The PDK used here is IHP SG13G2 with a modified .lib file: the timing, capacitance and power values were changed, while the .lef, .gds and wire RC files are unchanged. All results below are for the modified .lib, and differ from what the original PDK gives.

<file path="src/rtl/req_ack_pkg.sv">
`default_nettype none
// ============================================================================
//  Module   : req_ack_pkg
//  Purpose  : Shared types and default sizing for the multi-channel
//             req/ack responder.
//  Revision : 1.0  initial release
// ============================================================================
package req_ack_pkg;

    // Responder FSM states; explicit 2-bit encoding
    typedef enum logic [1:0] {
        IDLE = 2'd0,
        WAIT = 2'd1,
        ACK  = 2'd2
    } state_e;

    localparam int DEF_NUM_CH = 4;
    localparam int DEF_LAT_W  = 4;
    localparam int DEF_CNT_W  = 8;

endpackage
`default_nettype wire

</file>
<file path="src/rtl/rr_picker.sv">
`default_nettype none
// ============================================================================
//  Module   : rr_picker
//  Purpose  : Combinational round-robin select. Returns the lowest-index
//             active request at or after the pointer, wrapping at NUM_CH-1.
//  Revision : 1.0  initial release
// ============================================================================
module rr_picker #(
    parameter int NUM_CH = 4,
    parameter int IDX_W  = $clog2(NUM_CH)
) (
    input  logic [NUM_CH-1:0] req,
    input  logic [IDX_W-1:0]  pointer,
    output logic              valid,
    output logic [IDX_W-1:0]  winner
);

    localparam logic [IDX_W:0] c_num_ch = (IDX_W+1)'(NUM_CH);

    logic [NUM_CH-1:0] w_rot;
    logic [IDX_W-1:0]  w_off;
    logic [IDX_W:0]    w_sum;
    logic [IDX_W:0]    w_wrap;

    // Rotate so bit 0 is the pointer's channel; doubling the vector makes the wrap free
    assign w_rot = NUM_CH'({req, req} >> pointer);

    // Priority-encode the rotated vector: lowest set offset wins
    always_comb begin
        valid = 1'b0;
        w_off = '0;
        for (int j = NUM_CH - 1; j >= 0; j--) begin
            if (w_rot[j]) begin
                valid = 1'b1;
                w_off = IDX_W'(j);
            end
        end
    end

    // Map the offset back to an absolute channel index (mod NUM_CH)
    assign w_sum  = {1'b0, pointer} + {1'b0, w_off};
    assign w_wrap = w_sum - c_num_ch;
    assign winner = (w_sum >= c_num_ch) ? w_wrap[IDX_W-1:0] : w_sum[IDX_W-1:0];

endmodule
`default_nettype wire

</file>
<file path="src/rtl/multi_ch_req_ack.sv">
`default_nettype none
// ============================================================================
//  Module   : multi_ch_req_ack
//  Purpose  : Round-robin multi-channel req/ack responder with run-time
//             programmable ack latency, abort on request drop and a
//             saturating served-request counter.
//  Options  : REQ_ACK_ASSERT_EN - compile embedded handshake assertions.
//  Revision : 1.0  initial release
// ============================================================================
module multi_ch_req_ack
    import req_ack_pkg::*;
#(
    parameter int NUM_CH = DEF_NUM_CH,
    parameter int LAT_W  = DEF_LAT_W,
    parameter int CNT_W  = DEF_CNT_W
) (
    input  logic                      clk,
    input  logic                      rst,
    input  logic [NUM_CH-1:0]         req,
    input  logic [LAT_W-1:0]          lat_cfg,
    output logic [NUM_CH-1:0]         ack,
    output logic                      busy,
    output logic [$clog2(NUM_CH)-1:0] grant_id,
    output logic [CNT_W-1:0]          served_cnt
);

    localparam int              IDX_W  = $clog2(NUM_CH);
    localparam logic [IDX_W-1:0] c_last = IDX_W'(NUM_CH - 1);

    state_e             r_state;
    logic [LAT_W-1:0]   r_cnt;
    logic [IDX_W-1:0]   r_ptr;
    logic [IDX_W-1:0]   r_grant;
    logic [NUM_CH-1:0]  r_ack;
    logic [CNT_W-1:0]   r_served;

    logic               w_valid;
    logic [IDX_W-1:0]   w_winner;

    rr_picker #(
        .NUM_CH (NUM_CH),
        .IDX_W  (IDX_W)
    ) u_picker (
        .req     (req),
        .pointer (r_ptr),
        .valid   (w_valid),
        .winner  (w_winner)
    );

    // Handshake FSM with latency countdown, rr pointer and service counter
    always_ff @(posedge clk) begin
        if (rst) begin
            r_state  <= IDLE;
            r_cnt    <= '0;
            r_ptr    <= '0;
            r_grant  <= '0;
            r_ack    <= '0;
            r_served <= '0;
        end else begin
            case (r_state)
                IDLE: begin
                    r_ack <= '0;
                    if (w_valid) begin
                        r_grant <= w_winner;
                        r_cnt   <= lat_cfg;
                        r_state <= WAIT;
                    end
                end
                WAIT: begin
                    // A dropped request aborts silently; the pointer stays put
                    if (!req[r_grant]) begin
                        r_ack   <= '0;
                        r_state <= IDLE;
                    end else if (r_cnt == '0) begin
                        r_ack   <= NUM_CH'(1) << r_grant;
                        r_state <= ACK;
                    end else begin
                        r_cnt   <= r_cnt - 1'b1;
                    end
                end
                ACK: begin
                    r_ack   <= '0;
                    r_ptr   <= (r_grant == c_last) ? '0 : r_grant + 1'b1;
                    if (r_served != '1) begin
                        r_served <= r_served + 1'b1;
                    end
                    r_state <= IDLE;
                end
                default: begin
                    r_ack   <= '0;
                    r_state <= IDLE;
                end
            endcase
        end
    end

    assign ack        = r_ack;
    assign busy       = (r_state != IDLE);
    assign grant_id   = r_grant;
    assign served_cnt = r_served;

`ifdef REQ_ACK_ASSERT_EN
    a_ack_onehot: assert property (@(posedge clk) disable iff (rst)
        $onehot0(ack));

    a_ack_pulse: assert property (@(posedge clk) disable iff (rst)
        (ack != '0) |=> (ack == '0));

    // The first sample after reset compares against a pre-reset value, so skip it
    a_cnt_mono: assert property (@(posedge clk) disable iff (rst)
        !$past(rst) |-> (served_cnt >= $past(served_cnt)));

    a_rst_state: assert property (@(posedge clk)
        rst |=> (ack == '0 && served_cnt == '0 && !busy));

    generate
        for (genvar gi = 0; gi < NUM_CH; gi++) begin : g_ack_req
            a_ack_has_req: assert property (@(posedge clk) disable iff (rst)
                ack[gi] |-> req[gi]);
        end
    endgenerate
`endif

endmodule
`default_nettype wire

</file>
<file path="config.mk">
export PLATFORM = ihp-sg13g2
export DESIGN_NAME = multi_ch_req_ack
export DESIGN_NICKNAME = d
export VERILOG_FILES = /design/src/rtl/req_ack_pkg.sv /design/src/rtl/rr_picker.sv /design/src/rtl/multi_ch_req_ack.sv
export SDC_FILE = /design/constraint.sdc
export NUM_CORES = 1
export LEC_CHECK = 0
export BUFFER_PORTS_ARGS = -buffer_cell sg13g2_buf_2
export CORE_UTILIZATION = 46
export CTS_BUF_LIST = sg13g2_buf_4
export CTS_CLUSTER_DIAMETER = 120
export CTS_CLUSTER_SIZE = 6
export DETAILED_ROUTE_END_ITERATION = 8
export LIB_FILES = /design/modified/sg13g2_stdcell_typ_1p20V_25C.lib
export PLACE_DENSITY = 0.71
export SLEW_MARGIN = 10
export SYNTH_ARGS = -nofsm -noshare
export SYNTH_HDL_FRONTEND = slang
export SYNTH_SLANG_ARGS = --single-unit
</file>
<file path="constraint.sdc">
create_clock -name clk -period 1.8 [get_ports clk]
set_input_delay 0.54 -clock clk [delete_from_list [all_inputs] [get_ports clk]]
set_output_delay 0.54 -clock clk [all_outputs]
set_load 0.1 [all_outputs]
</file>
<file path="ihp-sg13g2_excerpts/config.mk">
# From ihp-sg13g2/config.mk (excerpt)
# The design's config.mk overrides what is set with ?=.
export DONT_USE_CELLS += \
sg13g2_lgcp_1 \
sg13g2_sighold \
sg13g2_slgcp_1 \
sg13g2_dfrbp_2
export IO_PLACER_V ?= Metal2
export IO_PLACER_H ?= Metal3
export MIN_ROUTING_LAYER    ?= Metal2
export MAX_ROUTING_LAYER    ?= Metal5
</file>
<file path="ihp-sg13g2_excerpts/tech.lef">
# From ihp-sg13g2/lef/sg13g2_tech.lef (excerpt)
LAYER Metal1
  TYPE ROUTING ;
  DIRECTION HORIZONTAL ;
  PITCH 0.42 ;
  WIDTH 0.16 ;
END Metal1
LAYER Metal2
  TYPE ROUTING ;
  DIRECTION VERTICAL ;
  PITCH 0.48 ;
  WIDTH 0.20 ;
END Metal2
LAYER Metal3
  TYPE ROUTING ;
  DIRECTION HORIZONTAL ;
  PITCH 0.42 ;
  WIDTH 0.20 ;
END Metal3
LAYER Metal4
  TYPE ROUTING ;
  DIRECTION VERTICAL ;
  PITCH 0.48 ;
  WIDTH 0.20 ;
END Metal4
LAYER Metal5
  TYPE ROUTING ;
  DIRECTION HORIZONTAL ;
  PITCH 0.42 ;
  WIDTH 0.20 ;
END Metal5
# From ihp-sg13g2/lef/sg13g2_stdcell.lef (excerpt)
SITE CoreSite
  CLASS CORE ;
  SIZE 0.48 BY 3.78 ;
END CoreSite
</file>
<file path="ihp-sg13g2_excerpts/setRC.tcl">
# From ihp-sg13g2/setRC.tcl (excerpt)
# kohm/um and pF/um, for estimates until the routed wires are extracted.
set_layer_rc -layer Metal2 -resistance 2.53519E-03 -capacitance 1.69121E-04
set_layer_rc -layer Metal3 -resistance 1.54329E-03 -capacitance 1.82832E-04
set_layer_rc -layer Metal4 -resistance 6.31424E-04 -capacitance 1.66454E-04
set_layer_rc -layer Metal5 -resistance 6.84051E-04 -capacitance 8.57431E-05
set_wire_rc -signal -resistance 2.07259E-03 -capacitance 1.73072E-04
set_wire_rc -clock -resistance 2.48603E-03 -capacitance 1.44812E-04
</file>
<file path="ihp-sg13g2_excerpts/modified/cells.lib">
/* Modified .lib (not the original IHP SG13G2 values) */
/* Excerpt of the modified library that the flow read. Cells: for some kinds of gate, the type with
   the most instances after synthesis of run 1. It also covers part of the worst setup path after
   layout of run 1. Some of that path's arcs have their delay table, with only the index points near
   the path's slews and loads. Where several tables fit an arc's edges, the slowest sets its delay;
   tables that set no delay on this path are left out. Further tables are examples, with their first
   few index points only. Other cells, attributes and tables are omitted. */
/* /design/modified/sg13g2_stdcell_typ_1p20V_25C.lib (modified) */
library (sg13g2_stdcell_typ_1p20V_25C) {
  delay_model : table_lookup;
  capacitive_load_unit (1,pf);
  leakage_power_unit : "1pW";
  time_unit : "1ns";
  voltage_unit : "1V";
  nom_voltage : 1.2;
  power_lut_template (POWER_7x7ds1) {
    variable_1 : input_transition_time;
    variable_2 : total_output_net_capacitance;
  }
  lu_table_template (TIMING_DELAY_7x7ds1) {
    variable_1 : input_net_transition;
    variable_2 : total_output_net_capacitance;
  }
  power_lut_template (passive_POWER_7x1ds1) {
    variable_1 : input_transition_time;
  }
  cell (sg13g2_a21o_2) {
    area : 14.5152;
    pin (X) {
      direction : "output";
      function : "((A1*A2)+B1)";
      max_capacitance : 0.6;
      timing () {
        related_pin : "B1";
        timing_sense : positive_unate;
        timing_type : combinational;
        when : "(A1 * !A2)";
        cell_fall (TIMING_DELAY_7x7ds1) {
          index_1 ("0.0186, 0.0966, 0.174");
          index_2 ("0.001, 0.0468, 0.078");
          values ( \
            "0.177085, 0.295269, 0.352682", \
            "0.22941, 0.348099, 0.405869", \
            "0.272629, 0.393112, 0.45101" \
          );
        }
      }
    }
    pin (A1) {
      direction : "input";
      capacitance : 0.00237696;
    }
    pin (A2) {
      direction : "input";
      capacitance : 0.00237175;
    }
    pin (B1) {
      direction : "input";
      capacitance : 0.00225379;
    }
  }
  cell (sg13g2_a21oi_1) {
    area : 9.072;
    cell_leakage_power : 152.254;
    pin (Y) {
      direction : "output";
      function : "!((A1*A2)+B1)";
      max_capacitance : 0.3;
      internal_power () {
        related_pin : "B1";
        rise_power (POWER_7x7ds1) {
          index_1 ("0.0186, 0.0966");
          index_2 ("0.001, 0.0234");
          values ( \
            "0.00191816, 0.00230087", \
            "0.00186732, 0.00208801" \
          );
        }
      }
    }
    pin (A1) {
      direction : "input";
      capacitance : 0.00247141;
    }
    pin (A2) {
      direction : "input";
      capacitance : 0.00250058;
    }
    pin (B1) {
      direction : "input";
      capacitance : 0.0023602;
    }
  }
  cell (sg13g2_and3_1) {
    area : 12.7008;
    pin (X) {
      direction : "output";
      function : "(A*B*C)";
      max_capacitance : 0.3;
      timing () {
        related_pin : "B";
        timing_sense : positive_unate;
        timing_type : combinational;
        cell_fall (TIMING_DELAY_7x7ds1) {
          index_1 ("0.0186, 0.0966");
          index_2 ("0.001, 0.0234, 0.039");
          values ( \
            "0.0781327, 0.146727, 0.188679", \
            "0.121973, 0.191814, 0.233803" \
          );
        }
      }
    }
    pin (A) {
      direction : "input";
      capacitance : 0.00233286;
    }
    pin (B) {
      direction : "input";
      capacitance : 0.00231326;
    }
    pin (C) {
      direction : "input";
      capacitance : 0.00232068;
    }
  }
  cell (sg13g2_and4_1) {
    area : 14.5152;
    cell_leakage_power : 161.024;
    pin (X) {
      direction : "output";
      function : "(A*B*C*D)";
      max_capacitance : 0.3;
    }
    pin (A) {
      direction : "input";
      capacitance : 0.00218019;
    }
    pin (B) {
      direction : "input";
      capacitance : 0.00229613;
    }
    pin (C) {
      direction : "input";
      capacitance : 0.00229189;
    }
    pin (D) {
      direction : "input";
      capacitance : 0.00229922;
    }
  }
  cell (sg13g2_buf_1) {
    area : 7.2576;
    cell_leakage_power : 161.063;
    pin (X) {
      direction : "output";
      function : "A";
      max_capacitance : 0.3;
    }
    pin (A) {
      direction : "input";
      capacitance : 0.00242183;
    }
  }
  cell (sg13g2_buf_2) {
    area : 9.072;
    pin (X) {
      direction : "output";
      function : "A";
      max_capacitance : 0.6;
      timing () {
        related_pin : "A";
        timing_sense : positive_unate;
        timing_type : combinational;
        cell_fall (TIMING_DELAY_7x7ds1) {
          index_1 ("0.0186, 0.0966");
          index_2 ("0.001, 0.0468");
          values ( \
            "0.0598267, 0.120117", \
            "0.0953821, 0.156946" \
          );
        }
      }
    }
    pin (A) {
      direction : "input";
      capacitance : 0.00280261;
    }
  }
  cell (sg13g2_dfrbpq_1) {
    area : 48.9888;
    cell_leakage_power : 730.038;
    pin (Q) {
      direction : "output";
      function : "IQ";
      max_capacitance : 0.3;
      timing () {
        related_pin : "CLK";
        timing_sense : non_unate;
        timing_type : rising_edge;
        cell_rise (TIMING_DELAY_7x7ds1) {
          index_1 ("0.0186, 0.0966, 0.174");
          index_2 ("0.001, 0.0234");
          values ( \
            "0.201642, 0.285807", \
            "0.250109, 0.335016", \
            "0.283222, 0.367973" \
          );
        }
      }
    }
    pin (CLK) {
      direction : "input";
      capacitance : 0.00293586;
      internal_power () {
        rise_power (passive_POWER_7x1ds1) {
          index_1 ("0.0186, 0.0966, 0.174");
          values ( \
            "0.00773276, 0.00746235, 0.00748083" \
          );
        }
      }
    }
    pin (D) {
      direction : "input";
      capacitance : 0.0015048;
    }
    pin (RESET_B) {
      direction : "input";
      capacitance : 0.00539186;
    }
    ff (IQ,IQN) {
      clear : "RESET_B'";
      clocked_on : "CLK";
      next_state : "D";
    }
  }
  cell (sg13g2_inv_1) {
    area : 5.4432;
    cell_leakage_power : 63.0032;
    pin (Y) {
      direction : "output";
      function : "!(A)";
      max_capacitance : 0.3;
      timing () {
        related_pin : "A";
        timing_sense : negative_unate;
        timing_type : combinational;
        cell_rise (TIMING_DELAY_7x7ds1) {
          index_1 ("0.0186, 0.0966");
          index_2 ("0.001, 0.0234");
          values ( \
            "0.027968, 0.11546", \
            "0.0541734, 0.173235" \
          );
        }
      }
    }
    pin (A) {
      direction : "input";
      capacitance : 0.00243733;
    }
  }
  cell (sg13g2_mux4_1) {
    area : 38.1024;
    cell_leakage_power : 632.366;
    pin (X) {
      direction : "output";
      function : "(A0*(!S0*!S1))+(A1*(S0*!S1))+(A2*(!S0*S1))+(A3*(S0*S1))";
      max_capacitance : 0.3;
      timing () {
        related_pin : "A0";
        timing_sense : positive_unate;
        timing_type : combinational;
        cell_rise (TIMING_DELAY_7x7ds1) {
          index_1 ("0.0186, 0.0966");
          index_2 ("0.001, 0.0234");
          values ( \
            "0.158117, 0.249751", \
            "0.196013, 0.287802" \
          );
        }
      }
    }
    pin (A0) {
      direction : "input";
      capacitance : 0.00325541;
    }
    pin (A1) {
      direction : "input";
      capacitance : 0.0032289;
    }
    pin (A2) {
      direction : "input";
      capacitance : 0.00325383;
    }
    pin (A3) {
      direction : "input";
      capacitance : 0.00332609;
    }
    pin (S0) {
      direction : "input";
      capacitance : 0.00965107;
    }
    pin (S1) {
      direction : "input";
      capacitance : 0.00587112;
    }
  }
  cell (sg13g2_nand2_1) {
    area : 7.2576;
    cell_leakage_power : 153.554;
    pin (Y) {
      direction : "output";
      function : "!(A*B)";
      max_capacitance : 0.3;
      timing () {
        related_pin : "A";
        timing_sense : negative_unate;
        timing_type : combinational;
        cell_rise (TIMING_DELAY_7x7ds1) {
          index_1 ("0.0186, 0.0966, 0.174");
          index_2 ("0.001, 0.0234");
          values ( \
            "0.0224908, 0.0859917", \
            "0.0432685, 0.128218", \
            "0.0536375, 0.161675" \
          );
        }
      }
    }
    pin (A) {
      direction : "input";
      capacitance : 0.0034054;
    }
    pin (B) {
      direction : "input";
      capacitance : 0.00351418;
    }
  }
  cell (sg13g2_nor2_1) {
    area : 7.2576;
    cell_leakage_power : 80.4358;
    pin (Y) {
      direction : "output";
      function : "!(A+B)";
      max_capacitance : 0.3;
      timing () {
        related_pin : "B";
        timing_sense : negative_unate;
        timing_type : combinational;
        cell_fall (TIMING_DELAY_7x7ds1) {
          index_1 ("0.0966, 0.174, 0.3294, 0.6408");
          index_2 ("0.001, 0.0234, 0.039");
          values ( \
            "0.0591792, 0.1641, 0.215352", \
            "0.0747247, 0.211195, 0.271518", \
            "0.0943508, 0.281616, 0.359359", \
            "0.119633, 0.384675, 0.490564" \
          );
        }
      }
      internal_power () {
        related_pin : "B";
        rise_power (POWER_7x7ds1) {
          index_1 ("0.0186, 0.0966, 0.174");
          index_2 ("0.001, 0.0234");
          values ( \
            "0.00178203, 0.00211535", \
            "0.00171549, 0.00191327", \
            "0.00183842, 0.00189563" \
          );
        }
      }
    }
    pin (A) {
      direction : "input";
      capacitance : 0.00319271;
    }
    pin (B) {
      direction : "input";
      capacitance : 0.00306501;
    }
  }
  cell (sg13g2_nor4_1) {
    area : 10.8864;
    pin (Y) {
      direction : "output";
      function : "!(A+B+C+D)";
      max_capacitance : 0.3;
      timing () {
        related_pin : "B";
        timing_sense : negative_unate;
        timing_type : combinational;
        cell_rise (TIMING_DELAY_7x7ds1) {
          index_1 ("0.0186, 0.0966");
          index_2 ("0.001, 0.0234");
          values ( \
            "0.152033, 0.517608", \
            "0.186368, 0.553627" \
          );
        }
      }
    }
    pin (A) {
      direction : "input";
      capacitance : 0.00313609;
    }
    pin (B) {
      direction : "input";
      capacitance : 0.00315315;
    }
    pin (C) {
      direction : "input";
      capacitance : 0.00312095;
    }
    pin (D) {
      direction : "input";
      capacitance : 0.00297422;
    }
  }
  cell (sg13g2_o21ai_1) {
    area : 9.072;
    cell_leakage_power : 252.014;
    pin (Y) {
      direction : "output";
      function : "!((A1+A2)*B1)";
      max_capacitance : 0.3;
      timing () {
        related_pin : "A1";
        timing_sense : negative_unate;
        timing_type : combinational;
        cell_rise (TIMING_DELAY_7x7ds1) {
          index_1 ("0.0186, 0.0966, 0.174");
          index_2 ("0.001, 0.0234");
          values ( \
            "0.0741941, 0.248226", \
            "0.105837, 0.284196", \
            "0.126411, 0.314979" \
          );
        }
      }
    }
    pin (A1) {
      direction : "input";
      capacitance : 0.00411329;
    }
    pin (A2) {
      direction : "input";
      capacitance : 0.00407553;
    }
    pin (B1) {
      direction : "input";
      capacitance : 0.00391575;
    }
  }
  cell (sg13g2_or2_1) {
    area : 9.072;
    cell_leakage_power : 206.811;
    pin (X) {
      direction : "output";
      function : "(A+B)";
      max_capacitance : 0.3;
      timing () {
        related_pin : "A";
        timing_sense : positive_unate;
        timing_type : combinational;
        cell_rise (TIMING_DELAY_7x7ds1) {
          index_1 ("0.0186, 0.0966, 0.174");
          index_2 ("0.001, 0.0234");
          values ( \
            "0.0552394, 0.119894", \
            "0.0916598, 0.156827", \
            "0.115147, 0.181167" \
          );
        }
      }
    }
    pin (A) {
      direction : "input";
      capacitance : 0.00286375;
    }
    pin (B) {
      direction : "input";
      capacitance : 0.00266466;
    }
  }
  cell (sg13g2_tiehi) {
    area : 7.2576;
    cell_leakage_power : 96.9704;
    pin (L_HI) {
      direction : "output";
      function : "1";
    }
  }
  cell (sg13g2_xor2_1) {
    area : 14.5152;
    cell_leakage_power : 231.021;
    pin (X) {
      direction : "output";
      function : "(A^B)";
      max_capacitance : 0.3;
      timing () {
        related_pin : "A";
        timing_sense : non_unate;
        timing_type : combinational;
        cell_rise (TIMING_DELAY_7x7ds1) {
          index_1 ("0.0186, 0.0966");
          index_2 ("0.001, 0.0234, 0.039");
          values ( \
            "0.0616625, 0.2002, 0.295085", \
            "0.0917066, 0.234955, 0.330148" \
          );
        }
      }
    }
    pin (A) {
      direction : "input";
      capacitance : 0.00568782;
    }
    pin (B) {
      direction : "input";
      capacitance : 0.00508425;
    }
  }
}
</file>
The following results are with the modified .lib, not the original.
* After elaboration in Yosys (flattened, before gate mapping)
Cells that the tools add are included.
** Word-level totals
- Memory bits (read-only) :: 0
- Word-level logic and storage cells :: 54
- Input port bits :: 10
- Latch bits :: 0
- Memories :: 0
- Output and inout port bits :: 15
- Register bits :: 22
- Bits in writable memories :: 0
** Cells by class
- Muxes and demuxes :: 20
- Order comparisons :: 2
- Reduce and logical (&&, ||, !) cells :: 9
- Divide/modulo/power cells :: 0
- Shift-type cells :: 2
- Bitwise gates (word level) :: 2
- Multiply operators :: 0
- $add $sub $neg :: 5
- Equality and inequality tests :: 8
** Operators by type and width (number)
- 2-to-1 mux 2 bit :: 9
- 2-to-1 mux 4 bit :: 3
- adder 8 x 1 -> 8 bit, second input constant :: 1
- inequality test 8 bit, second input constant :: 1
- case mux 4 bit (2 select lines) :: 1
- right shift 8 x 2 -> 4 bit :: 1
- AND reduction 2 bit :: 3
- 2-to-1 mux 1 bit :: 5
- equality test 2 bit, second input constant :: 2
- zero test 4 bit :: 1
- inequality test 2 bit, second input constant :: 2
- case mux 2 bit (2 select lines) :: 1
- AND reduction 4 bit :: 1
- nonzero test 2 bit :: 2
- left shift 1 x 2 -> 4 bit, first input constant :: 1
- subtractor 4 x 1 -> 4 bit, second input constant :: 1
- adder 2 x 2 -> 3 bit :: 1
- >= comparator 3 bit, second input constant :: 1
- < comparator 2 x 3 -> 1 bit, second input constant :: 1
- inequality test 3 bit, second input constant :: 1
- OR reduction 3 bit :: 1
- adder 2 x 1 -> 2 bit, second input constant :: 1
- binary-select mux 1 bit (select 2 bit) :: 1
- equality test 2 x 1 -> 1 bit, second input constant :: 1
- other kinds (4) :: 5

* Depth between registers and ports, before layout
Gate-level depths: netlist of run 1.
- Word-level depth :: 8
- Gate-level depth with buffers :: 6

* By module
A second synthesis of run 1 with hierarchy kept.
** Unflattened totals
- Cells, all modules :: 159
- Area total of the unflattened synthesis :: 2389.5 sq um
** Modules (own cells, without submodules)
- multi_ch_req_ack :: area each 2224.4 sq um, instances 1, seq. area each 1077.8 sq um, cells an instance 142
- rr_picker :: area each 165.1 sq um, instances 1, seq. area each 0.0 sq um, cells an instance 17

* Least setup slack after synthesis of run 1
Ideal clock, no wire load.
- Path type :: register -> register
- Start :: register r_grant[0], in the netlist grant_id[0]
- End :: register r_cnt[0]
- Arrival :: 1.649 ns
- Required time :: 1.630 ns
- Setup slack :: -0.019 ns
- Path buffers :: 1
- Stages on the path, launching flop included :: 7
- Path through :: dfrbpq_1 -> buf_16 -> mux4_1 -> and2_2 -> a21o_2 -> and3_1 -> nor3_2
** On the way
- Cells in the longest elaborated chain, start to end :: 4
** RTL lines
- start, declared :: RTL line multi_ch_req_ack.sv:33 : logic [IDX_W-1:0] r_grant;
- start signal, assigned :: RTL line multi_ch_req_ack.sv:64 : r_grant <= w_winner;
- binary-select mux 1 bit (select 2 bit) :: RTL line multi_ch_req_ack.sv:71 : if (!req[r_grant]) begin
- 2-to-1 mux 1 bit (implied by the code) :: RTL line multi_ch_req_ack.sv:71
- inequality test 2 bit (no line)
- AND reduction 4 bit (no line)
- end signal, assigned :: RTL line multi_ch_req_ack.sv:65 : r_cnt <= lat_cfg;
- end signal, assigned :: RTL line multi_ch_req_ack.sv:78 : r_cnt <= r_cnt - 1'b1;
- end, declared :: RTL line multi_ch_req_ack.sv:31 : logic [LAT_W-1:0] r_cnt;
No other way between the ends. The select of a mux whose other input is x is not followed.
A chain may end at the register's enable or synchronous reset.

* Worst setup path in the final report of run 1
- Start :: input port req[3]
- End :: register r_cnt[0]
** On the way
- Cells in the longest elaborated chain, start to end :: 7
- Elaborated cells between the ends (all ways) :: 10
- Those cells by class :: eq/ne: 2; shift: 1; mux: 6; reduce/logical: 1
** RTL lines
- start, declared :: RTL line multi_ch_req_ack.sv:19 : input logic [NUM_CH-1:0] req,
- right shift 8 x 2 -> 4 bit :: RTL line rr_picker.sv:26 : assign w_rot = NUM_CH'({req, req} >> pointer);
- 2-to-1 mux 1 bit (4 in a row) :: RTL line rr_picker.sv:33 : if (w_rot[j]) begin
- inequality test 2 x 1 -> 1 bit (no line)
- AND reduction 4 bit (no line) *
Every way passes the cells marked *; elsewhere a longest branch is shown, timed or not. The select of a mux whose other input is x is not followed.

* The excerpt's cells in the synthesized netlist of run 1
** Cells by type
- dfrbpq_1 :: number 22, area 1077.8 sq um
- a21oi_1 :: number 18, area 163.3 sq um
- nor2_1 :: number 16, area 116.1 sq um
- nand2_1 :: number 13, area 94.3 sq um
- xor2_1 :: number 4, area 58.1 sq um
- o21ai_1 :: number 4, area 36.3 sq um
- and4_1 :: number 3, area 43.5 sq um
- inv_1 :: number 3, area 16.3 sq um
- or2_1 :: number 2, area 18.1 sq um
- buf_1 :: number 2, area 14.5 sq um
- mux4_1 :: number 1, area 38.1 sq um
- a21o_2 :: number 1, area 14.5 sq um
- and3_1 :: number 1, area 12.7 sq um
- nor4_1 :: number 1, area 10.9 sq um
- tiehi :: number 1, area 7.3 sq um
- types not in the excerpt (19) :: number 46, area 517.1 sq um
- total :: number 138, area 2239.0 sq um

* Cell delays on the worst setup path of the routed design of run 1
Loads are pin plus wire capacitance. Wire resistance can move a delay away from a plain table lookup.
** Launch
- Path type :: input -> register
- Arrival at the input port :: 0.5400 ns
** Arc by arc
- buf_2 :: arc A -> X, edges fall -> fall, wire delay to the input 0.0000 ns, slew at the input 0.0000 ns, fanout 6, load 0.0278 pF, cell delay 0.0862 ns
- nor4_1 :: arc B -> Y, edges fall -> rise, wire delay to the input 0.0004 ns, slew at the input 0.0528 ns, fanout 2, load 0.0071 pF, cell delay 0.2663 ns
- nor2_1 :: arc B -> Y, edges rise -> fall, wire delay to the input 0.0000 ns, slew at the input 0.2476 ns, fanout 2, load 0.0059 pF, cell delay 0.1189 ns
- a21o_2 :: arc B1 -> X, edges fall -> fall, wire delay to the input 0.0000 ns, slew at the input 0.0852 ns, fanout 5, load 0.0206 pF, cell delay 0.2723 ns
- and3_1 :: arc B -> X, edges fall -> fall, wire delay to the input 0.0002 ns, slew at the input 0.0852 ns, fanout 1, load 0.0080 pF, cell delay 0.1371 ns
- nor3_2 :: arc C -> Y, edges fall -> rise, wire delay to the input 0.0001 ns, slew at the input 0.0431 ns, fanout 1, load 0.0043 pF, cell delay 0.0942 ns
** At the end point
- Arrival :: 1.5159 ns
- Required time :: 1.8182 ns
- Setup slack :: 0.3023 ns

The following results are with the modified .lib, not the original.
==> metrics.txt, run 1 <==
antenna-violating nets left=0; final setup fails=0; Achievable Freq=between 600 and 700 MHz; P per Cell Area=315 nW/um^2; floorplan die area=~11000 um^2; count of synthesis-stage warnings from yosys=1; Placement Cell Area=2570 um^2; Period Utilization, post-route=0.832; FF/Latch Area=1080 um^2; Resize count post-CTS=0; library cell occupying the most area in the post-synthesis netlist=sg13g2_dfrbpq_1; cell types occupying the most area after synthesis=sg13g2_dfrbpq_1 (48%), sg13g2_a21oi_1 (7.3%), sg13g2_nor2_1 (5.2%); number of hold violations in the final report=0; total of hold buffers inserted after clock tree synthesis=0; Most Crowded Layer GR=Metal2; tapcells inserted=0; vias in the first global route=roughly 1100; Worst setup SP type=input pin; Final Slew Violations=0; Global Route Metal4 Usage=0; relative area change from synthesis to final layout=18.9%; Metal2 capacity usage during global routing=0.160; Seq cells post-synth=22; cell count after placement=184; clock slew at the register clock pins of the worst setup and hold paths=50 ps; max_slew headroom=0.893; setup repair bufs after CTS=0; run status=completed; TritonCTS clock tree=built; max-fanout violation count=0; area share of the largest cell type after synthesis=0.481; largest clock skew in the final design=3.89 ps; unrepaired setup endpoints after global routing=no; die extent in x=105 um; global-route congestion overflow total=0; Mapped Cells=138; deepest clock path buffer count=2; pin count of the biggest net entering global routing=9; dominant combinational cell family by area after synthesis=simple AND/OR/NAND/NOR gates; number of clock buffers inserted by TritonCTS=5; via count normalized by instance count=roughly 5.5; parity-gate share of the synthesized area counting xor and xnor cells=0.0324; Fin Hold WS=roughly 400 ps; summed instance area of the synthesized netlist=between 2000 and 2500 um^2; path type of the worst min-delay path=reg -> reg; reg-to-reg critical path startpoint=r_cnt[0]; post-synthesis sequential area ratio=0.481; layout filler cell count=between 200 and 300; per-instance average area after synthesis=between 15 and 20 um^2; count of different cell masters after synthesis=34; initial standard-cell utilization of the core=0.476; worst setup path class=in -> reg; Layout Nets=201; root buf cell=sg13g2_buf_4; remaining routing DRC violations=0; clock insertion delay at the later pin of the skew report=roughly 190 ps; half-perimeter wire length after detailed placement=about 3.2 mm; multiplexer area fraction after synthesis=0.0251; required time at the endpoint of the critical path=roughly 1800 ps; GRT Util Overall=0.0571; violation count after the first detailed-route iteration=54; summed area of non-filler cells in the final layout=2660 um^2; CP Data Arrival Time=~1500 ps; number of max-cap violations=0; area of the multi-input gates=1060 um^2; synthesized-area fraction occupied by and/or/nand/nor cells=0.315; Crit Path Max Fanout=6; ant diodes=0; maximum VDD drop=1.58 mV; initial antenna violation count=0; number of placement rows=18; y dimension of the die=between 100 and 150 um; setup total negative slack=0 ps; level count of the clock H-tree=2; fraction of layout instances using a drive strength above 1=0.193; count of non-filler cells in the finished layout=between 150 and 200; slew at the pin closest to its max-slew limit=268 ps; complex-gate fraction of the synthesized area=0.102; beginning of the critical path=req[3]; kind of capture point of the worst setup path=flop; number of buffers inserted by port buffering=24; Metal3 global-route usage=0.0792; time the final worst path needs with I/O delays and setup=around 1500 ps; routability congestion estimate from global placement=just under 0.5; first-pass GRT wire length=around 6.7 mm; area of the core=4700 um^2; number of iterations in the first detailed-routing pass=4; average wire per standard cell=around 21 um; wire length reported by the detailed router=a little over 4 mm; number of clock sinks seen by CTS=22; critical hold path startpoint=ack[2]; boundary pin count=25; vias=around 1100; leakage power of the design=about 0.22 uW
state kept, by name, summed over array words and instances, names as in the netlist:
name / count
served_cnt: 8
r_state: 2
ack: 4
r_ptr: 2
grant_id: 2
r_cnt: 4
cells by family after synthesis:
family / count (synthesis)
AND/OR/NAND/NOR: 77
AO/OA/AOI/OAI: 24
flip-flops: 22
buffers and inverters: 7
XOR/XNOR: 5
multiplexers: 2
other: 1
synth_stat cells:
master           count
sg13g2_nor2_2        1
sg13g2_buf_4         1
sg13g2_nor3_2        1
sg13g2_nand4_1       3
sg13g2_a21oi_2       1
sg13g2_nand2b_1      6
sg13g2_or2_1         2
sg13g2_and4_1        3
sg13g2_nor2b_2       1
sg13g2_tiehi         1
sg13g2_buf_1         2
sg13g2_and3_1        1
sg13g2_or3_1         1
sg13g2_nand2_1      13
sg13g2_xnor2_1       1
sg13g2_buf_16        1
sg13g2_nand3_1       7
sg13g2_mux2_1        1
sg13g2_xor2_1        4
sg13g2_or2_2         1
sg13g2_mux4_1        1
sg13g2_and2_2        1
sg13g2_nor2b_1       5
sg13g2_a21oi_1      18
sg13g2_o21ai_1       4
sg13g2_and2_1        3
sg13g2_a21o_2        1
sg13g2_dfrbpq_1     22
sg13g2_nor4_1        1
sg13g2_nor2_1       16
sg13g2_or4_1         1
sg13g2_nand3b_1      2
sg13g2_inv_1         3
sg13g2_nor3_1        8
critical path: stages:
cell,delay (ps)
sg13g2_buf_2,90
sg13g2_nor4_1,270
sg13g2_nor2_1,120
sg13g2_a21o_2,270
sg13g2_and3_1,140
sg13g2_nor3_2,90
cell usage in the layout (no fill, tap or decap), types with 5 or more instances in the layout:
| cell type | n |
|---|---|
| sg13g2_buf_1 | 5 |
| sg13g2_nand3_1 | 7 |
| sg13g2_buf_4 | 5 |
| sg13g2_nor2b_1 | 5 |
| sg13g2_tiehi | 22 |
| sg13g2_dfrbpq_1 | 21 |
| sg13g2_inv_1 | 6 |
| sg13g2_buf_2 | 24 |
| sg13g2_nor2_1 | 16 |
| sg13g2_nor3_1 | 8 |
| sg13g2_nand2_1 | 13 |
| sg13g2_a21oi_1 | 18 |
| sg13g2_nand2b_1 | 6 |
metal layers:
layer | up-vias | routed length, um
Metal1 | 580 | -
Metal4 | 2 | 114
Metal3 | 33 | 1640
Metal2 | 449 | 2310
Metal5 | - | 3
worst paths after layout:
check | to | slack, ps | depth (start not counted)
min reg2reg | ack[2] | 400 | 2
max | r_cnt[0] | 300 | 6
max reg2reg | r_cnt[0] | 390 | 5
min | ack[2] | 400 | 2
power breakdown:
group	internal, uW	switching, uW	total, uW
Sequential	484	18.4	502
Clock	61.0	117	178
Combinational	46.9	111	158
Total	592	247	838
through the flow:
step	worst slack (ps)	total power [uW]	utilization
finish	302	838	0.566
global route	168	885	0.566
CTS	320	846	0.566
detailed placement	113	665	0.547
global placement	134	658	0.547
floorplan	120	632	-
cell type report:
| class | count | area share |
|---|---|---|
| clock inverter | 3 | 0.00613 |
| inverter | 3 | 0.00613 |
| sequential | 22 | 0.406 |
| clock buffer | 5 | 0.0273 |
| multi-input combinational | 108 | 0.399 |
| timing repair buffer | 29 | 0.0954 |
| tie | 22 | 0.0600 |
(Power assumes the default switching activity.)
==> inputs of run 2 (changes only) <==
==> constraint.sdc (replaced) <==
create_clock -name clk -period 1.4 [get_ports clk]
set_input_delay 0.42 -clock clk [delete_from_list [all_inputs] [get_ports clk]]
set_output_delay 0.42 -clock clk [all_outputs]
set_load 0.1 [all_outputs]
The following results are with the modified .lib, not the original.
==> metrics.txt, run 2 (synthesis results as in run 1) <==
clock insertion delay at the later pin of the skew report=roughly 190 ps; number of buffers inserted by port buffering=24; maximum VDD drop=1.90 mV; run status=completed; Crit Path Max Fanout=5; level count of the clock H-tree=2; pin count of the biggest net entering global routing=9; wire length reported by the detailed router=~4.3 mm; relative area change from synthesis to final layout=25.3%; kind of capture point of the worst setup path=flop; final setup fails=0; first-pass GRT wire length=a little under 7 mm; number of max-cap violations=0; worst setup path class=in -> reg; deepest clock path buffer count=2; Fin Hold WS=slightly below 400 ps; Largest register FFs=8; summed area of non-filler cells in the final layout=between 2000 and 3000 um^2; sum of routed wire segments on Metal2=2.36 mm; CP Cell Sequence=buf_2 -> buf_2 -> mux4_1 -> and2_2 -> a21o_2 -> and3_1 -> nor3_2; largest incremental delay on the critical path=240 ps; tapcells inserted=0; Layout Nets=217; vias=1090; root buf cell=sg13g2_buf_4; violation count after the first detailed-route iteration=between 70 and 80; routability congestion estimate from global placement=a little under 0.5; boundary pin count=25; GRT Util Overall=0.0590; antenna-violating nets left=0; number of placement rows=18; library cell contributing the largest single delay on the critical path=sg13g2_a21o_2; floorplan die area=~11000 um^2; Achievable Freq=749 MHz; Period Utilization, post-route=0.954; average wire per standard cell=between 20 and 25 um; number of clock buffers inserted by TritonCTS=5; P per Cell Area=384 nW/um^2; die extent in x=approximately 100 um; dominant delay contributor by cell family on the critical path=simple AND/OR/NAND/NOR gates; initial antenna violation count=0; y dimension of the die=~100 um; time the final worst path needs with I/O delays and setup=approximately 1300 ps; initial standard-cell utilization of the core=0.476; Placement Cell Area=roughly 2700 um^2; path type of the worst min-delay path=reg -> reg; TritonCTS clock tree=built; unrepaired setup endpoints after global routing=no; clock slew at the register clock pins of the worst setup and hold paths=~50 ps; ant diodes=0; global-route congestion overflow total=0; buffer and inverter count on the worst path=2; required time at the endpoint of the critical path=1420 ps; leading cell type in the layout, fill and taps excluded=sg13g2_buf_2; max_slew headroom=0.907; number of iterations in the first detailed-routing pass=4; leakage power of the design=around 0.21 uW; number of clock sinks seen by CTS=22; Worst setup SP type=input pin; routed length on Metal4=approximately 180 um; WL Metal3=between 1.5 and 2 mm; remaining routing DRC violations=0; largest clock skew in the final design=~4.4 ps; fraction of layout instances using a drive strength above 1=0.242; half-perimeter wire length after detailed placement=~3.4 mm; number of hold violations in the final report=0; max-fanout violation count=0; slew at the pin closest to its max-slew limit=~230 ps; CP Data Arrival Time=~1400 ps; most frequent cells in the layout=sg13g2_buf_2 (27), sg13g2_tiehi (22), sg13g2_a21oi_1 (18), sg13g2_buf_1 (18), sg13g2_nor2_1 (16); vias in the first global route=about 1100; cell repeated most along the worst path=sg13g2_buf_2; via count normalized by instance count=~5.3; area of the core=between 4000 and 5000 um^2; Final Slew Violations=0
[run 2: changes by cell type in the layout (fill, tap and decap cells not counted)]
cell             previous run  this run
sg13g2_dfrbpq_2             1        10
sg13g2_nor4_2               0         1
sg13g2_buf_2               24        27
sg13g2_dfrbpq_1            21        12
sg13g2_inv_1                6         5
sg13g2_buf_1                5        18
sg13g2_nor4_1               1         0
[run 2: routing by layer]
metal / track usage / up-vias / share of wire
Metal1: - / 613 / -
Metal2: 0.160 / 449 / 0.55
Metal3: 0.0845 / 28 / 0.40
Metal4: 0.00179 / 0 / 0.043
Metal5: 0 / - / 0
[run 2: layout make-up]
cell class                      instances  area, um^2
Fill cell                             265        1900
Sequential cell                        22        1100
Multi-Input combinational cell        108        1070
Timing Repair Buffer                   45         376
Tie cell                               22         160
Clock buffer                            5        72.6
Inverter                                3        16.3
Clock inverter                          2        10.9
[run 2: metrics by stage]
step | total power (uW) | setup TNS [ps] | util | setup WS [ps] | std cells
6_report | 1080 | 0 | 0.596 | 65.0 | 207
5_1_grt | 1150 | 0 | 0.596 | 2.12 | 207
4_1_cts | 1090 | 0 | 0.591 | 53.2 | 205
3_5_place_dp | 865 | -561 | 0.573 | -152 | 198
3_3_place_gp | 858 | -416 | 0.573 | -132 | 198
2_1_floorplan | 814 | -437 | - | -161 | 159
[run 2: repair_timing]
item / in CTS / in global routing
setup buffers: 0 / 2
endpoints found under the hold margin: 0 / 0
resized for setup: 0 / 1
endpoints found under the setup margin: 0 / 4
hold buffers: 0 / 0
[run 2: worst paths after layout]
kind / start / endpoint / slack, ps / cells after the start
min: ack[1] / ack[1] / 400 / 2
max reg2reg: r_state[0] / r_cnt[1] / 140 / 4
max: req[3] / r_cnt[0] / 70 / 7
min reg2reg: ack[1] / ack[1] / 400 / 2
[run 2: worst reg2reg max path: cells and delay by family (launching register included)]
kind / cells / stage delay [ps]
AO/OA/AOI/OAI: 3 / 470
flip-flops: 1 / 340
AND/OR/NAND/NOR: 1 / 270
[run 2: power by group]
part / internal [uW] / switching, uW / total [uW]
Combinational: 67.3 / 146 / 214
Clock: 76.3 / 142 / 218
Sequential: 624 / 22.9 / 646
==> inputs of run 3 (changes only) <==
==> constraint.sdc (replaced) <==
create_clock -name clk -period 1.6 [get_ports clk]
set_input_delay 0.48 -clock clk [delete_from_list [all_inputs] [get_ports clk]]
set_output_delay 0.48 -clock clk [all_outputs]
set_load 0.1 [all_outputs]
The following results are with the modified .lib, not the original.
==> metrics.txt, run 3 (synthesis results as in run 1) <==
Period Utilization, post-route=0.900; area of the multi-input gates=around 1100 um^2; routed length on Metal4=around 66 um; Worst setup SP type=input pin; largest clock skew in the final design=6.71 ps; required time at the endpoint of the critical path=around 1600 ps; library cell contributing the largest single delay on the critical path=sg13g2_nor4_1; WL Metal3=1.54 mm; die extent in x=approximately 100 um; maximum VDD drop=between 4 and 5 mV; CP Cell Sequence=buf_2 -> nor4_1 -> nor2_1 -> a21o_2 -> and3_1 -> nor3_2; slew at the pin closest to its max-slew limit=between 200 and 300 ps; time the final worst path needs with I/O delays and setup=1440 ps; first-pass GRT wire length=between 6 and 7 mm; initial antenna violation count=0; fraction of layout instances using a drive strength above 1=0.192; global-route congestion overflow total=0; number of max-cap violations=0; number of clock sinks seen by CTS=22; relative area change from synthesis to final layout=20.9%; R2R setup slack=290 ps; Worst Hold Path EP=ack[2]; floorplan die area=~11000 um^2; vias=1025; TritonCTS clock tree=built; Achievable Freq=just under 700 MHz; reg-to-reg critical path startpoint=r_cnt[0]; routability congestion estimate from global placement=about 0.5; Crit Path Max Fanout=5; Resize count post-CTS=0; number of placement rows=18; deepest clock path buffer count=2; max-fanout violation count=0; leading cell type in the layout, fill and taps excluded=sg13g2_buf_2; worst setup path class=in -> reg; y dimension of the die=105 um; number of hold violations in the final report=0; tapcells inserted=0; boundary pin count=25; number of clock buffers inserted by TritonCTS=5; Worst Reg2Reg Path Length in Cells=4; sum of routed wire segments on Metal2=between 2 and 2.5 mm; Final Slew Violations=0; half-perimeter wire length after detailed placement=~3 mm; clock insertion delay at the later pin of the skew report=roughly 190 ps; max_slew headroom=0.888; FF/Latch Area=roughly 1100 um^2; destination of the worst register-to-register timing path=ack[3]; ant diodes=0; Fin Hold WS=390 ps; area of the core=4700 um^2; kind of capture point of the worst setup path=flop; wire length reported by the detailed router=between 3 and 4 mm; antenna-violating nets left=0; layout filler cell count=278; path type of the worst min-delay path=reg -> reg; root buf cell=sg13g2_buf_4; violation count after the first detailed-route iteration=90; P per Cell Area=about 350 nW/um^2; number of iterations in the first detailed-routing pass=4; clock slew at the register clock pins of the worst setup and hold paths=about 40 ps; run status=completed; Layout Nets=between 200 and 250; setup repair bufs after CTS=0; total of hold buffers inserted after clock tree synthesis=0; GRT Util Overall=0.0544; final setup fails=0; pin count of the biggest net entering global routing=9; CP Data Arrival Time=approximately 1500 ps; critical hold path startpoint=ack[2]; vias in the first global route=1121; power after layout=941 uW; via count normalized by instance count=approximately 5.2; leakage power of the design=between 0.2 and 0.25 uW; worst hold path cell count=2; unrepaired setup endpoints after global routing=no; number of buffers inserted by port buffering=24; remaining routing DRC violations=0; average wire per standard cell=19.2 um; initial standard-cell utilization of the core=0.476; most frequent cells in the layout=sg13g2_buf_2 (24), sg13g2_tiehi (22), sg13g2_dfrbpq_1 (20), sg13g2_a21oi_1 (18), sg13g2_nor2_1 (16); largest incremental delay on the critical path=around 290 ps; level count of the clock H-tree=2; Largest register FFs=8
## run 3: cell count changes in the layout (fill, tap and decap cells not counted), sizes merged
| cell | before | now |
|---|---|---|
| buf | 50 | 40 |
| inv | 5 | 6 |
## run 3: where the power goes
part           internal (uW)  switching, uW
combinational           55.9            123
sequential               545           18.8
clock                   68.6            129
total                    669            271
## run 3: layout make-up
class,count,area share
clock buffers,5,0.0268
inverters,3,0.00603
flip-flops and latches,22,0.399
clock inverters,3,0.00603
tie cells,22,0.0590
repair buffers,35,0.110
multi-input cells,108,0.393
## run 3: stage by stage
| step | TNS (ps) | worst slack [ps] | instances | util | area (um^2) |
|---|---|---|---|---|---|
| 4_1_cts | 0 | 164 | 198 | 0.576 | 2710 |
| 2_1_floorplan | 0 | 29.1 | 159 | - | 2400 |
| 5_1_grt | 0 | 102 | 198 | 0.576 | 2710 |
| 3_5_place_dp | -50.4 | -31.1 | 190 | 0.557 | 2620 |
| 3_3_place_gp | 0 | 2.78 | 190 | 0.557 | 2620 |
| 6_report | 0 | 160 | 198 | 0.576 | 2710 |
## run 3: worst max-delay path by stage
stage	start	endpoint	cells after the start
6_report	req[2]	r_cnt[0]	6
5_1_grt	r_state[0]	busy	3
4_1_cts	r_state[0]	busy	3
3_5_place_dp	req[2]	r_cnt[2]	7
3_3_place_gp	req[2]	r_cnt[0]	6
2_1_floorplan	served_cnt[0]	served_cnt[6]	4
## run 3: metal layers
| layer | global-route usage | part of all wire | vias to the layer above |
|---|---|---|---|
| Metal1 | - | - | 593 |
| Metal2 | 0.147 | 0.58 | 421 |
| Metal3 | 0.0795 | 0.41 | 11 |
| Metal4 | 0 | 0.017 | 0 |
| Metal5 | 0 | 0 | - |
## run 3: critical path, delay by kind of cell
family          cells  cell delay [ps]
compound gates      1              280
buf+inv             1               60
simple gates        4              640
